File: src/rtl/ahb_burst_master.sv
// ahb_burst_master: AHB-Lite master turning one command into a SINGLE/INCR/INCR4/8/16 burst
// Optional feature: define AHB_ERR_RESP_EN to add hresp/cmd_err slave error handling.
// Ports: hclk, hreset (sync, active high); cmd_valid/cmd_ready/cmd_write/cmd_addr/cmd_len/cmd_size
//   command handshake; wr_data/wr_pop write-data supply; rd_data/rd_valid read return; done
//   completion pulse; hready_out/hr_data (+hresp) from the slave; haddr/hwdata/hwrite/htrans/
//   hsize/hburst/hready_in to the bus (+cmd_err completion status).
module ahb_burst_master #(
    parameter int ADDR_W    = 32,
    parameter int DATA_W    = 32,
    parameter int MAX_BEATS = 16,
    localparam int LW       = $clog2(MAX_BEATS) + 1
) (
    input  logic              hclk,
    input  logic              hreset,
    input  logic              cmd_valid,
    output logic              cmd_ready,
    input  logic              cmd_write,
    input  logic [ADDR_W-1:0] cmd_addr,
    input  logic [LW-1:0]     cmd_len,
    input  logic [2:0]        cmd_size,
    input  logic [DATA_W-1:0] wr_data,
    output logic              wr_pop,
    output logic [DATA_W-1:0] rd_data,
    output logic              rd_valid,
    output logic              done,
    input  logic              hready_out,
    input  logic [DATA_W-1:0] hr_data,
`ifdef AHB_ERR_RESP_EN
    input  logic              hresp,
    output logic              cmd_err,
`endif
    output logic [ADDR_W-1:0] haddr,
    output logic [DATA_W-1:0] hwdata,
    output logic              hwrite,
    output logic [1:0]        htrans,
    output logic [2:0]        hsize,
    output logic [2:0]        hburst,
    output logic              hready_in
);
    typedef enum logic [1:0] {S_IDLE, S_ADDR, S_SEQ, S_LAST} state_t;
    state_t r_state, w_next;
    logic [ADDR_W-1:0] r_haddr;
    logic [DATA_W-1:0] r_hwdata, r_rd_data;
    logic [1:0]        r_htrans;
    logic [2:0]        r_hsize, r_hburst;
    logic              r_hwrite, r_rd_valid, r_done;
    logic [LW-1:0]     r_left;
    logic              w_err, w_aphase, w_dphase, w_adone, w_rdone, w_abort;
    logic [LW-1:0]     w_len;
    logic [12:0]       w_end;
    logic [2:0]        w_burst;
    logic [ADDR_W-1:0] w_naddr;
`ifdef AHB_ERR_RESP_EN
    logic              r_cmd_err;
    assign w_err   = hresp;
    assign cmd_err = r_cmd_err;
`else
    assign w_err = 1'b0;
`endif
    // ADDR = first address phase only; SEQ = address phase overlapping a data phase;
    // LAST = final data phase with the bus already IDLE.
    assign w_aphase = (r_state == S_ADDR) || (r_state == S_SEQ);
    assign w_dphase = (r_state == S_SEQ) || (r_state == S_LAST);
    assign w_adone  = w_aphase & hready_out & ~w_err;
    assign w_rdone  = w_dphase & hready_out & ~w_err & ~r_hwrite;
    // First error cycle: drop the pending address phase and finish on the error's second cycle.
    assign w_abort  = (r_state == S_SEQ) & w_err & ~hready_out;
    assign w_len    = (cmd_len == '0) ? LW'(1) : cmd_len;
    // Byte offset one past the last beat within the starting 1 KB page.
    assign w_end    = 13'(cmd_addr[9:0]) + (13'(w_len) << cmd_size);
    assign w_burst  = (w_len == LW'(1)) ? 3'b000 :
                      (w_end > 13'd1024) ? 3'b001 :
                      (w_len == LW'(4)) ? 3'b011 :
                      (w_len == LW'(8)) ? 3'b101 :
                      (w_len == LW'(16)) ? 3'b111 : 3'b001;
    assign w_naddr  = r_haddr + (ADDR_W'(1) << r_hsize);
    always_ff @(posedge hclk) begin
        if (hreset) r_state <= S_IDLE;
        else        r_state <= w_next;
    end
    always_comb begin
        w_next = r_state;
        case (r_state)
            S_IDLE:        w_next = cmd_valid ? S_ADDR : S_IDLE;
            S_ADDR, S_SEQ: w_next = w_abort ? S_LAST : !w_adone ? r_state :
                                    (r_left != '0) ? S_SEQ : S_LAST;
            S_LAST:        w_next = hready_out ? S_IDLE : S_LAST;
            default:       w_next = S_IDLE;
        endcase
    end
    always_comb begin
        cmd_ready = r_state == S_IDLE;
        wr_pop    = w_adone & r_hwrite;
        hready_in = r_htrans != 2'b00;
    end
    always_ff @(posedge hclk) begin
        if (hreset) begin
            r_haddr    <= '0;
            r_hwdata   <= '0;
            r_rd_data  <= '0;
            r_htrans   <= 2'b00;
            r_hsize    <= '0;
            r_hburst   <= '0;
            r_hwrite   <= 1'b0;
            r_rd_valid <= 1'b0;
            r_done     <= 1'b0;
            r_left     <= '0;
`ifdef AHB_ERR_RESP_EN
            r_cmd_err  <= 1'b0;
`endif
        end else begin
            r_rd_valid <= w_rdone;
            r_done     <= (r_state == S_LAST) & hready_out;
`ifdef AHB_ERR_RESP_EN
            r_cmd_err  <= (r_state == S_LAST) & hready_out & hresp;
`endif
            if (w_rdone) r_rd_data <= hr_data;
            if (cmd_valid && cmd_ready) begin
                r_haddr  <= cmd_addr;
                r_htrans <= 2'b10;
                r_hwrite <= cmd_write;
                r_hsize  <= cmd_size;
                r_hburst <= w_burst;
                r_left   <= w_len - 1'b1;
            end
            if (w_abort) r_htrans <= 2'b00;
            if (w_adone) begin
                if (r_hwrite) r_hwdata <= wr_data;
                if (r_left != '0) begin
                    r_haddr  <= w_naddr;
                    // A beat opening a new 1 KB page restarts the transfer as NONSEQ.
                    r_htrans <= (w_naddr[9:0] == 10'd0) ? 2'b10 : 2'b11;
                    r_left   <= r_left - 1'b1;
                end else begin
                    r_htrans <= 2'b00;
                end
            end
        end
    end
    assign haddr    = r_haddr;
    assign hwdata   = r_hwdata;
    assign hwrite   = r_hwrite;
    assign htrans   = r_htrans;
    assign hsize    = r_hsize;
    assign hburst   = r_hburst;
    assign rd_data  = r_rd_data;
    assign rd_valid = r_rd_valid;
    assign done     = r_done;
endmodule

File: config.mk
export PLATFORM = asap7
export DESIGN_NAME = ahb_burst_master
export DESIGN_NICKNAME = d
export VERILOG_FILES = /design/src/rtl/ahb_burst_master.sv
export SDC_FILE = /design/constraint.sdc
export NUM_CORES = 1
export LEC_CHECK = 0
export ABC_CLOCK_PERIOD_IN_PS = 635
export BUFFER_PORTS_ARGS = -buffer_cell BUFx2_ASAP7_75t_R
export CELL_PAD_IN_SITES_DETAIL_PLACEMENT = 1
export CELL_PAD_IN_SITES_GLOBAL_PLACEMENT = 2
export CORE_UTILIZATION = 33
export CORNER = TC
export DETAILED_ROUTE_END_ITERATION = 10
export PLACE_DENSITY = 0.91
export REMOVE_ABC_BUFFERS = 1
export SYNTH_ARGS = -nofsm -noshare
export SYNTH_HDL_FRONTEND = slang
export SYNTH_SLANG_ARGS = --single-unit
File: constraint.sdc
# times in ps, capacitances in fF
create_clock -name hclk -period 635 [get_ports hclk]
set_input_delay 63.5 -clock hclk [delete_from_list [all_inputs] [get_ports hclk]]
set_output_delay 63.5 -clock hclk [all_outputs]
set_load 0.5 [all_outputs]
==> reports/qor.yml, run 1 <==
status: "complete, no violations"
maxCapViolCount: 0
grt.total_usage: 0.0855
top_usage_layer: "M2"
crit_top_cell: "OR3x1"
ant_nets: 0
ys_ff_latch: 114
avgRoutedWirePerCell_um: 2.34
clk_pin_slew_ps: 18
synthTopCellsByArea: "DFFHQNx1 33%, OA211x2 9.9%, INVx1 5.9%"
die_h_um: 19.4
crit_fanout: 9
fin_crit_sh: 0.876
rsz0062_at_grt: "no"
drt-vias-per-instance: 7.16
required_ps: 703
synthArstFlopShare: 0
final_nets: 1121
synth_area_leader_cell: "DFFHQNx1"
r2r_cells: 13
grt_pass1_vias: 7750
yosysSeqAreaShare: 0.334
grt_first_pass_wirelength_mm: 4.08
synth-main-ff-cell: "DFFHQNx1"
fin_crit_ps: 556
min_path_cells: 2
numCtsBuffers: 17
vias: 8246
synth.most_common_cell: "INVx1"
hold_path_class: "in -> reg"
rows: 64
crit_arrival_ps: 624
slowest_stage: "DFFHQNx1"
drc: 0
syn_area_sq_um: 99.5
chipWidth_um: 19.4
timing.rr.start: "hsize[2]$_SDFFE_PP0P_"
min_to: "rd_data[7]$_SDFFE_PP0P_"
post-cts-setup-buffers: 0
critPathMaxStageDelay_ps: 77
drtIter0Drc: 213
clockRootBuffer: "BUFx4"
synth_cell_types: 44
drt-m2-wl_mm: 1.13
hpwl_mm: 1.99
dieArea_sq_um: 375
finalMaxSlewViolations: 0
initial_core_util: 0.332
antenna_cells: 0
clockBufferDepth: 2
m3_length_mm: 1.19
syn_area_per_cell_sq_um: 0.121
end_kind: "flip-flop"
h-tree-depth: 4
hold_viol_final: 0
hp-start: "hr_data[7]"
final_core_util: 0.403
boundaryPins: 219
wirelength_mm: 2.69
synth_common_cells: "134 x INVx1, 114 x DFFHQNx1, 84 x OA211x2, 65 x OR3x1, 61 x NAND2x1"
leakagePower_nw: 110
first_pass_iters: 4
synthCells: 824
relSlewSlack: 0.195
overflow: 0
core_area_sq_um: 300
m3_usage: 0.161
portBuffers: 218
setup_tns_ps: 0
vdd_ir_drop_max_mv: 2.09
worstMarginPinSlew_ps: 258
yosysWarnings: 1
area_growth_pct: 21.3
crit_type: "reg -> reg"
wl_m4_um: 284
finalSetupViolCount: 0
path_cells: "INVx1 -> OR3x1 -> FAx1 -> OA21x2 -> AO21x1 -> AO32x1 -> AO221x1 -> AOI22x1 -> OR3x1 -> OR3x1 -> OR3x1 -> NAND2x1 -> AO32x1"
clkSinkCount: 114
tritoncts: "built"
grt_max_degree: 66
p_per_area_mw_per_mm2: 5620
start_kind: "flip-flop"
yosysTopAreaCellShare: 0.334
drive_above_1_share: 0.459
finalClockSkew_ps: 5.53
r2r_end: "haddr[26]$_SDFF_PP0_"
grt_use_m4: 0.0286
use_m2: 0.206
p_total_mw: 0.679
clk_latency_ps: 84
place_congestion: 0.558
fmaxAchievable_ghz: 1.80
ff2ff_setup_slack_ps: 79
power breakdown:
group          leakage, nW  total [mW]  switching [mW]  internal [mW]
logic                 77.5       0.173          0.0854         0.0878
registers             25.3       0.256          0.0168          0.239
clock network         7.54       0.249           0.105          0.144
critical path, delay by kind of cell (launching register included):
kind | cells | cell delay (ps)
and+or+nand+nor | 5 | 203
adders and majority gates | 1 | 51
DFF | 1 | 77
buffers and inverters | 1 | 37
AOI/OAI and AO/OA | 6 | 168
metal layers:
metal | share of wire | vias to the layer above
M7 | 0 | -
M6 | 0 | 0
M5 | 0.035 | 2
M4 | 0.11 | 115
M3 | 0.44 | 487
M2 | 0.42 | 4422
M1 | - | 3220
registers in the layout (all words and copies together) (netlist names):
signal,cells
rd_data,32
haddr,32
hwdata,32
hsize,3
r_left,5
hwrite,1
done,1
rd_valid,1
r_state,2
htrans,2
hburst,3
worst max path at each step:
stage | from | to | slack (ps) | cells after the start
CTS | hsize[2]$_SDFFE_PP0P_ | haddr[26]$_SDFF_PP0_ | 81 | 13
global route | hsize[2]$_SDFFE_PP0P_ | haddr[29]$_SDFF_PP0_ | 56 | 13
detailed placement | hsize[2]$_SDFFE_PP0P_ | haddr[26]$_SDFF_PP0_ | 86 | 13
floorplan | hsize[2]$_SDFFE_PP0P_ | haddr[26]$_SDFF_PP0_ | 122 | 13
finish | hsize[2]$_SDFFE_PP0P_ | haddr[26]$_SDFF_PP0_ | 79 | 13
global placement | hsize[0]$_SDFFE_PP0P_ | haddr[26]$_SDFF_PP0_ | 95 | 13
through the flow:
step | instances | worst slack, ps | hold WS (ps) | area (sq um)
detailed placement | 1119 | 86.2 | 67.3 | 115
CTS | 1151 | 80.8 | 0.592 | 121
global placement | 1119 | 95.1 | 66.6 | 115
global route | 1152 | 56.2 | 3.76 | 121
finish | 1152 | 78.6 | 10.1 | 121
floorplan | 767 | 122 | 58.2 | 95.0
cell families after synthesis:
logic type | share of synthesized area
and+or+nand+nor | 0.219
AOI/OAI and AO/OA | 0.279
buffers and inverters | 0.106
DFF | 0.334
xor gates and xnor gates | 0.0535
adders and majority gates | 0.00865
area by class of cell:
type,count,area (sq um)
multi-input cells,517,55.7
fillers,1946,179
well taps,128,3.73
repair buffers,225,16.5
inverters,136,6.05
clock inverters,12,1.37
clock buffers,20,4.08
flip-flops and latches,114,33.2
layout by cell type, fill, tap and decap left out, drive strengths merged, types with 26 or more instances in the layout:
cell and n:
OA211 84, AO21 32, XNOR2 26, OA21 45, NOR2 37, BUF 245
DFFHQN 114, INV 147, NAND2 61, AO32 31, OR3 65
repair_timing:
| action | CTS | global route |
|---|---|---|
| hold buffers | 0 | 1 |
| resized for setup | 0 | 0 |
| endpoints found under the hold margin | 0 | 1 |
Power figures use the tool's default switching activity.
==> run 2: changes to the inputs <==
==> constraint.sdc (replaced) <==
# times in ps, capacitances in fF
create_clock -name hclk -period 635 [get_ports hclk]
set_input_delay 95.25 -clock hclk [delete_from_list [all_inputs] [get_ports hclk]]
set_output_delay 95.25 -clock hclk [all_outputs]
set_load 1 [all_outputs]
==> reports/qor.yml, run 2 (synthesis gave the netlist of run 1 again) <==
status: "complete, no violations"
grt_first_pass_wirelength_mm: 4.12
grt.total_usage: 0.0865
vias: 8267
initial_core_util: 0.332
clk_pin_slew_ps: 15
vdd_ir_drop_max_mv: 1.78
first_pass_iters: 4
cts_hold_buf: 0
rsz0062_at_grt: "no"
crit_arrival_ps: 626
post-cts-setup-buffers: 0
tritoncts: "built"
grt_max_degree: 66
drive_above_1_share: 0.459
boundaryPins: 219
finalClockSkew_ps: 5.19
use_m2: 0.210
final_common_cell: "BUFx2"
clkSinkCount: 114
grt_use_m4: 0.0291
hold_viol_final: 0
core_area_sq_um: 300
setup_tns_ps: 0
worstMarginPinSlew_ps: 203
m3_usage: 0.164
drtIter0Drc: 172
grt_pass1_vias: 7865
cts_resized: 0
die_h_um: 19.4
leakagePower_nw: 111
portBuffers: 218
antenna_cells: 0
clockBufferDepth: 2
place_congestion: 0.551
top_usage_layer: "M2"
crit_fanout: 9
clockRootBuffer: "BUFx4"
final_nets: 1121
start_kind: "flip-flop"
p_per_area_mw_per_mm2: 5650
drc: 0
drt-vias-per-instance: 7.18
area_growth_pct: 21.6
fmaxAchievable_ghz: 1.82
required_ps: 711
ant_nets: 0
relSlewSlack: 0.365
crit_type: "reg -> reg"
layoutNonFillerInstCount: 1152
end_kind: "flip-flop"
post-place-ws_ps: 84.1
clk_latency_ps: 84
rows: 64
maxCapViolCount: 0
fin_crit_sh: 0.867
setup_slack_ps: 84.6
whs_ps: 34.4
fin_crit_ps: 550
wirelength_mm: 2.73
finalMaxSlewViolations: 0
finalSetupViolCount: 0
overflow: 0
dp_cells: 1120
hpwl_mm: 2.01
final_core_util: 0.404
numCtsBuffers: 17
hold_path_class: "in -> reg"
layout_common_cells: "219 x BUFx2, 133 x INVx1, 114 x DFFHQNx1"
h-tree-depth: 4
chipWidth_um: 19.4
avgRoutedWirePerCell_um: 2.37
dieArea_sq_um: 375
-- run 2: worst paths after layout --
check,from,to,slack (ps),cells after the start
hold reg to reg,r_left[3]$_SDFF_PP0_,r_left[3]$_SDFF_PP0_,69,2
setup / recovery,hsize[2]$_SDFFE_PP0P_,haddr[29]$_SDFF_PP0_,85,13
hold / removal,cmd_addr[19],haddr[19]$_SDFF_PP0_,34,3
setup reg to reg,hsize[2]$_SDFFE_PP0P_,haddr[29]$_SDFF_PP0_,85,13
-- run 2: area by class of cell --
type / count / area [sq um]
clock inverter: 12 / 1.56
inverter: 136 / 6.05
timing repair buffer: 225 / 16.6
tap: 128 / 3.73
multi-input combinational: 517 / 55.7
clock buffer: 20 / 4.08
sequential: 114 / 33.2
fill: 1945 / 179
-- run 2: power breakdown --
part           leakage [nW]  switching (mW)  total [mW]  internal, mW
Clock                  7.51           0.106       0.250         0.144
Combinational          77.8          0.0888       0.177        0.0884
Sequential             25.3          0.0169       0.256         0.239
-- run 2: per-layer routing --
metal | up-vias | wire length (um)
M3 | 419 | 1210
M5 | 2 | 91
M2 | 4515 | 1160
M1 | 3220 | -
M6 | 0 | 0
M7 | - | 0
M4 | 111 | 262
-- run 2: stage by stage --
step | power [mW] | area, sq um
after global routing | 0.705 | 121
after floorplan | 0.389 | 95.0
after CTS | 0.688 | 121
after detailed placement | 0.440 | 115
after global placement | 0.439 | 115
final | 0.684 | 121
-- run 2: critical path, cell delays in order, from the launching register on --
cell and delay (ps):
DFFHQNx1 77, INVx1 37, OR3x1 43, FAx1 49
OA21x2 36, AO21x1 17, AO32x1 32, AO221x1 34
AOI22x1 21, OR3x1 54, OR3x1 53, OA211x2 41
AO21x1 23, OA21x2 23
==> run 3: changes to the inputs <==
--- a/config.mk
+++ b/config.mk
@@ -9,10 +9,11 @@
 export BUFFER_PORTS_ARGS = -buffer_cell BUFx2_ASAP7_75t_R
 export CELL_PAD_IN_SITES_DETAIL_PLACEMENT = 1
 export CELL_PAD_IN_SITES_GLOBAL_PLACEMENT = 2
+export CORE_ASPECT_RATIO = 1.5
 export CORE_UTILIZATION = 33
 export CORNER = TC
 export DETAILED_ROUTE_END_ITERATION = 10
-export PLACE_DENSITY = 0.91
+export PLACE_DENSITY_LB_ADDON = 0.1
 export REMOVE_ABC_BUFFERS = 1
 export SYNTH_ARGS = -nofsm -noshare
 export SYNTH_HDL_FRONTEND = slang
==> reports/qor.yml, run 3 (synthesis gave the netlist of run 1 again) <==
status: "complete, no violations"
final_common_cell: "BUFx2"
cp.depth: 13
design_area_sq_um: 122
r2r_end: "haddr[26]$_SDFF_PP0_"
m3_length_mm: 1.34
grt_first_pass_wirelength_mm: 4.26
hp-start: "cmd_addr[19]"
drt-vias-per-instance: 7.01
finalMaxSlewViolations: 0
die_h_um: 23.3
ant_nets: 0
worstMarginPinSlew_ps: 217
grt.total_usage: 0.0906
portBuffers: 218
first_pass_iters: 4
rows: 78
vdd_ir_drop_max_mv: 1.39
antenna_cells: 0
wirelength_mm: 2.87
layout_common_cells: "221 x BUFx2, 133 x INVx1, 114 x DFFHQNx1"
numCtsBuffers: 17
min_to: "haddr[19]$_SDFF_PP0_"
crit_fanout: 9
hold_viol_final: 0
hpwl_mm: 2.12
maxCapViolCount: 0
r2r_cells: 13
avgRoutedWirePerCell_um: 2.43
timing.rr.start: "hsize[2]$_SDFFE_PP0P_"
clkSinkCount: 114
critPathMaxStageDelay_ps: 77
dieArea_sq_um: 376
cts_hold_buf: 0
crit_arrival_ps: 625
crit_top_cell: "OR3x1"
clockRootBuffer: "BUFx4"
chipWidth_um: 16.2
relSlewSlack: 0.322
boundaryPins: 219
finalClockSkew_ps: 5.24
hold_path_class: "in -> reg"
clk_pin_slew_ps: 15
core_area_sq_um: 298
drc: 0
initial_core_util: 0.334
cpLargestDelayFamily: "simple AND/OR/NAND/NOR gates"
fmaxAchievable_ghz: 1.80
drive_above_1_share: 0.459
internal_power_mw: 0.513
post-cts-setup-buffers: 0
netSwitchingFraction: 0.282
ff2ff_setup_slack_ps: 79
p_clk_frac: 0.392
tritoncts: "built"
fin_crit_sh: 0.875
overflow: 0
drtIter0Drc: 133
h-tree-depth: 4
path_cells: "INVx1 -> OR3x1 -> FAx1 -> OA21x2 -> AO21x1 -> AO32x1 -> AO221x1 -> AOI22x1 -> OR3x1 -> OR3x1 -> OR3x1 -> NAND2x1 -> AO32x1"
place_congestion: 0.528
slowest_stage: "DFFHQNx1"
clockBufferDepth: 2
vias: 8273
start_kind: "flip-flop"
clk_latency_ps: 85
grt_max_degree: 66
placed_area_sq_um: 116
p_sw_mw: 0.201
p_per_area_mw_per_mm2: 5860
leakagePower_nw: 112
rsz0062_at_grt: "no"
area_growth_pct: 22.7
drt-m2-wl_mm: 1.14
cts_resized: 0
grt_pass1_vias: 7787
end_kind: "flip-flop"
min_path_cells: 3
wl_m4_um: 236
required_ps: 704
final_nets: 1121
seqPwrFrac: 0.359
layoutNonFillerInstCount: 1180
crit_type: "reg -> reg"
combPwrFrac: 0.249
fin_crit_ps: 556
cp_num_buf_inv: 1
dp_cells: 1148
setup_tns_ps: 0
finalSetupViolCount: 0
-- run 3: stage by stage --
step	total power, mW	setup WS (ps)	utilization	hold WS [ps]
4_1_cts	0.720	84.8	0.409	28.4
3_5_place_dp	0.442	84.3	0.390	66.3
2_1_floorplan	0.389	119	-	62.7
6_report	0.715	79.1	0.409	33.3
3_3_place_gp	0.442	90.9	0.390	66.1
5_1_grt	0.737	61.1	0.409	26.8
-- run 3: layout make-up --
cell class	instances	area (sq um)
Timing Repair Buffer	225	16.5
Sequential cell	114	33.2
Inverter	136	6.05
Clock inverter	4	0.292
Clock buffer	28	5.66
Tap cell	156	4.55
Fill cell	2004	176
Multi-Input combinational cell	517	55.7
-- run 3: layer usage --
layer  up-vias  GRT usage  share of wire
M7           -          0              0
M6           0          0              0
M5           0     0.0334          0.050
M4         132     0.0333          0.082
M3         427      0.181           0.47
M2        4494      0.195           0.40
M1        3220          -              -
-- run 3: worst reg2reg max path, delay by kind of cell, from the launching register on --
family / cells / stage delay [ps]
AND/OR/NAND/NOR: 5 / 206
buffers and inverters: 1 / 39
adder cells (fa/ha/maj): 1 / 50
flip-flops: 1 / 77
AO/OA/AOI/OAI: 6 / 168
-- run 3: worst max path at each step --
stage | start | to | slack, ps
after detailed placement | hsize[2]$_SDFFE_PP0P_ | haddr[26]$_SDFF_PP0_ | 84
after floorplan | hsize[2]$_SDFFE_PP0P_ | haddr[26]$_SDFF_PP0_ | 119
final | hsize[2]$_SDFFE_PP0P_ | haddr[26]$_SDFF_PP0_ | 79
after CTS | hsize[2]$_SDFFE_PP0P_ | haddr[26]$_SDFF_PP0_ | 85
after global routing | hsize[2]$_SDFFE_PP0P_ | haddr[26]$_SDFF_PP0_ | 61
after global placement | hsize[2]$_SDFFE_PP0P_ | haddr[26]$_SDFF_PP0_ | 91
-- run 3: power groups by stage --
stage	sequential (mW)	combinational [mW]	clock (mW)
6_report	0.257	0.178	0.280
5_1_grt	0.258	0.188	0.292
4_1_cts	0.257	0.180	0.284
3_5_place_dp	0.263	0.179	0
3_3_place_gp	0.263	0.179	0
2_1_floorplan	0.262	0.127	0
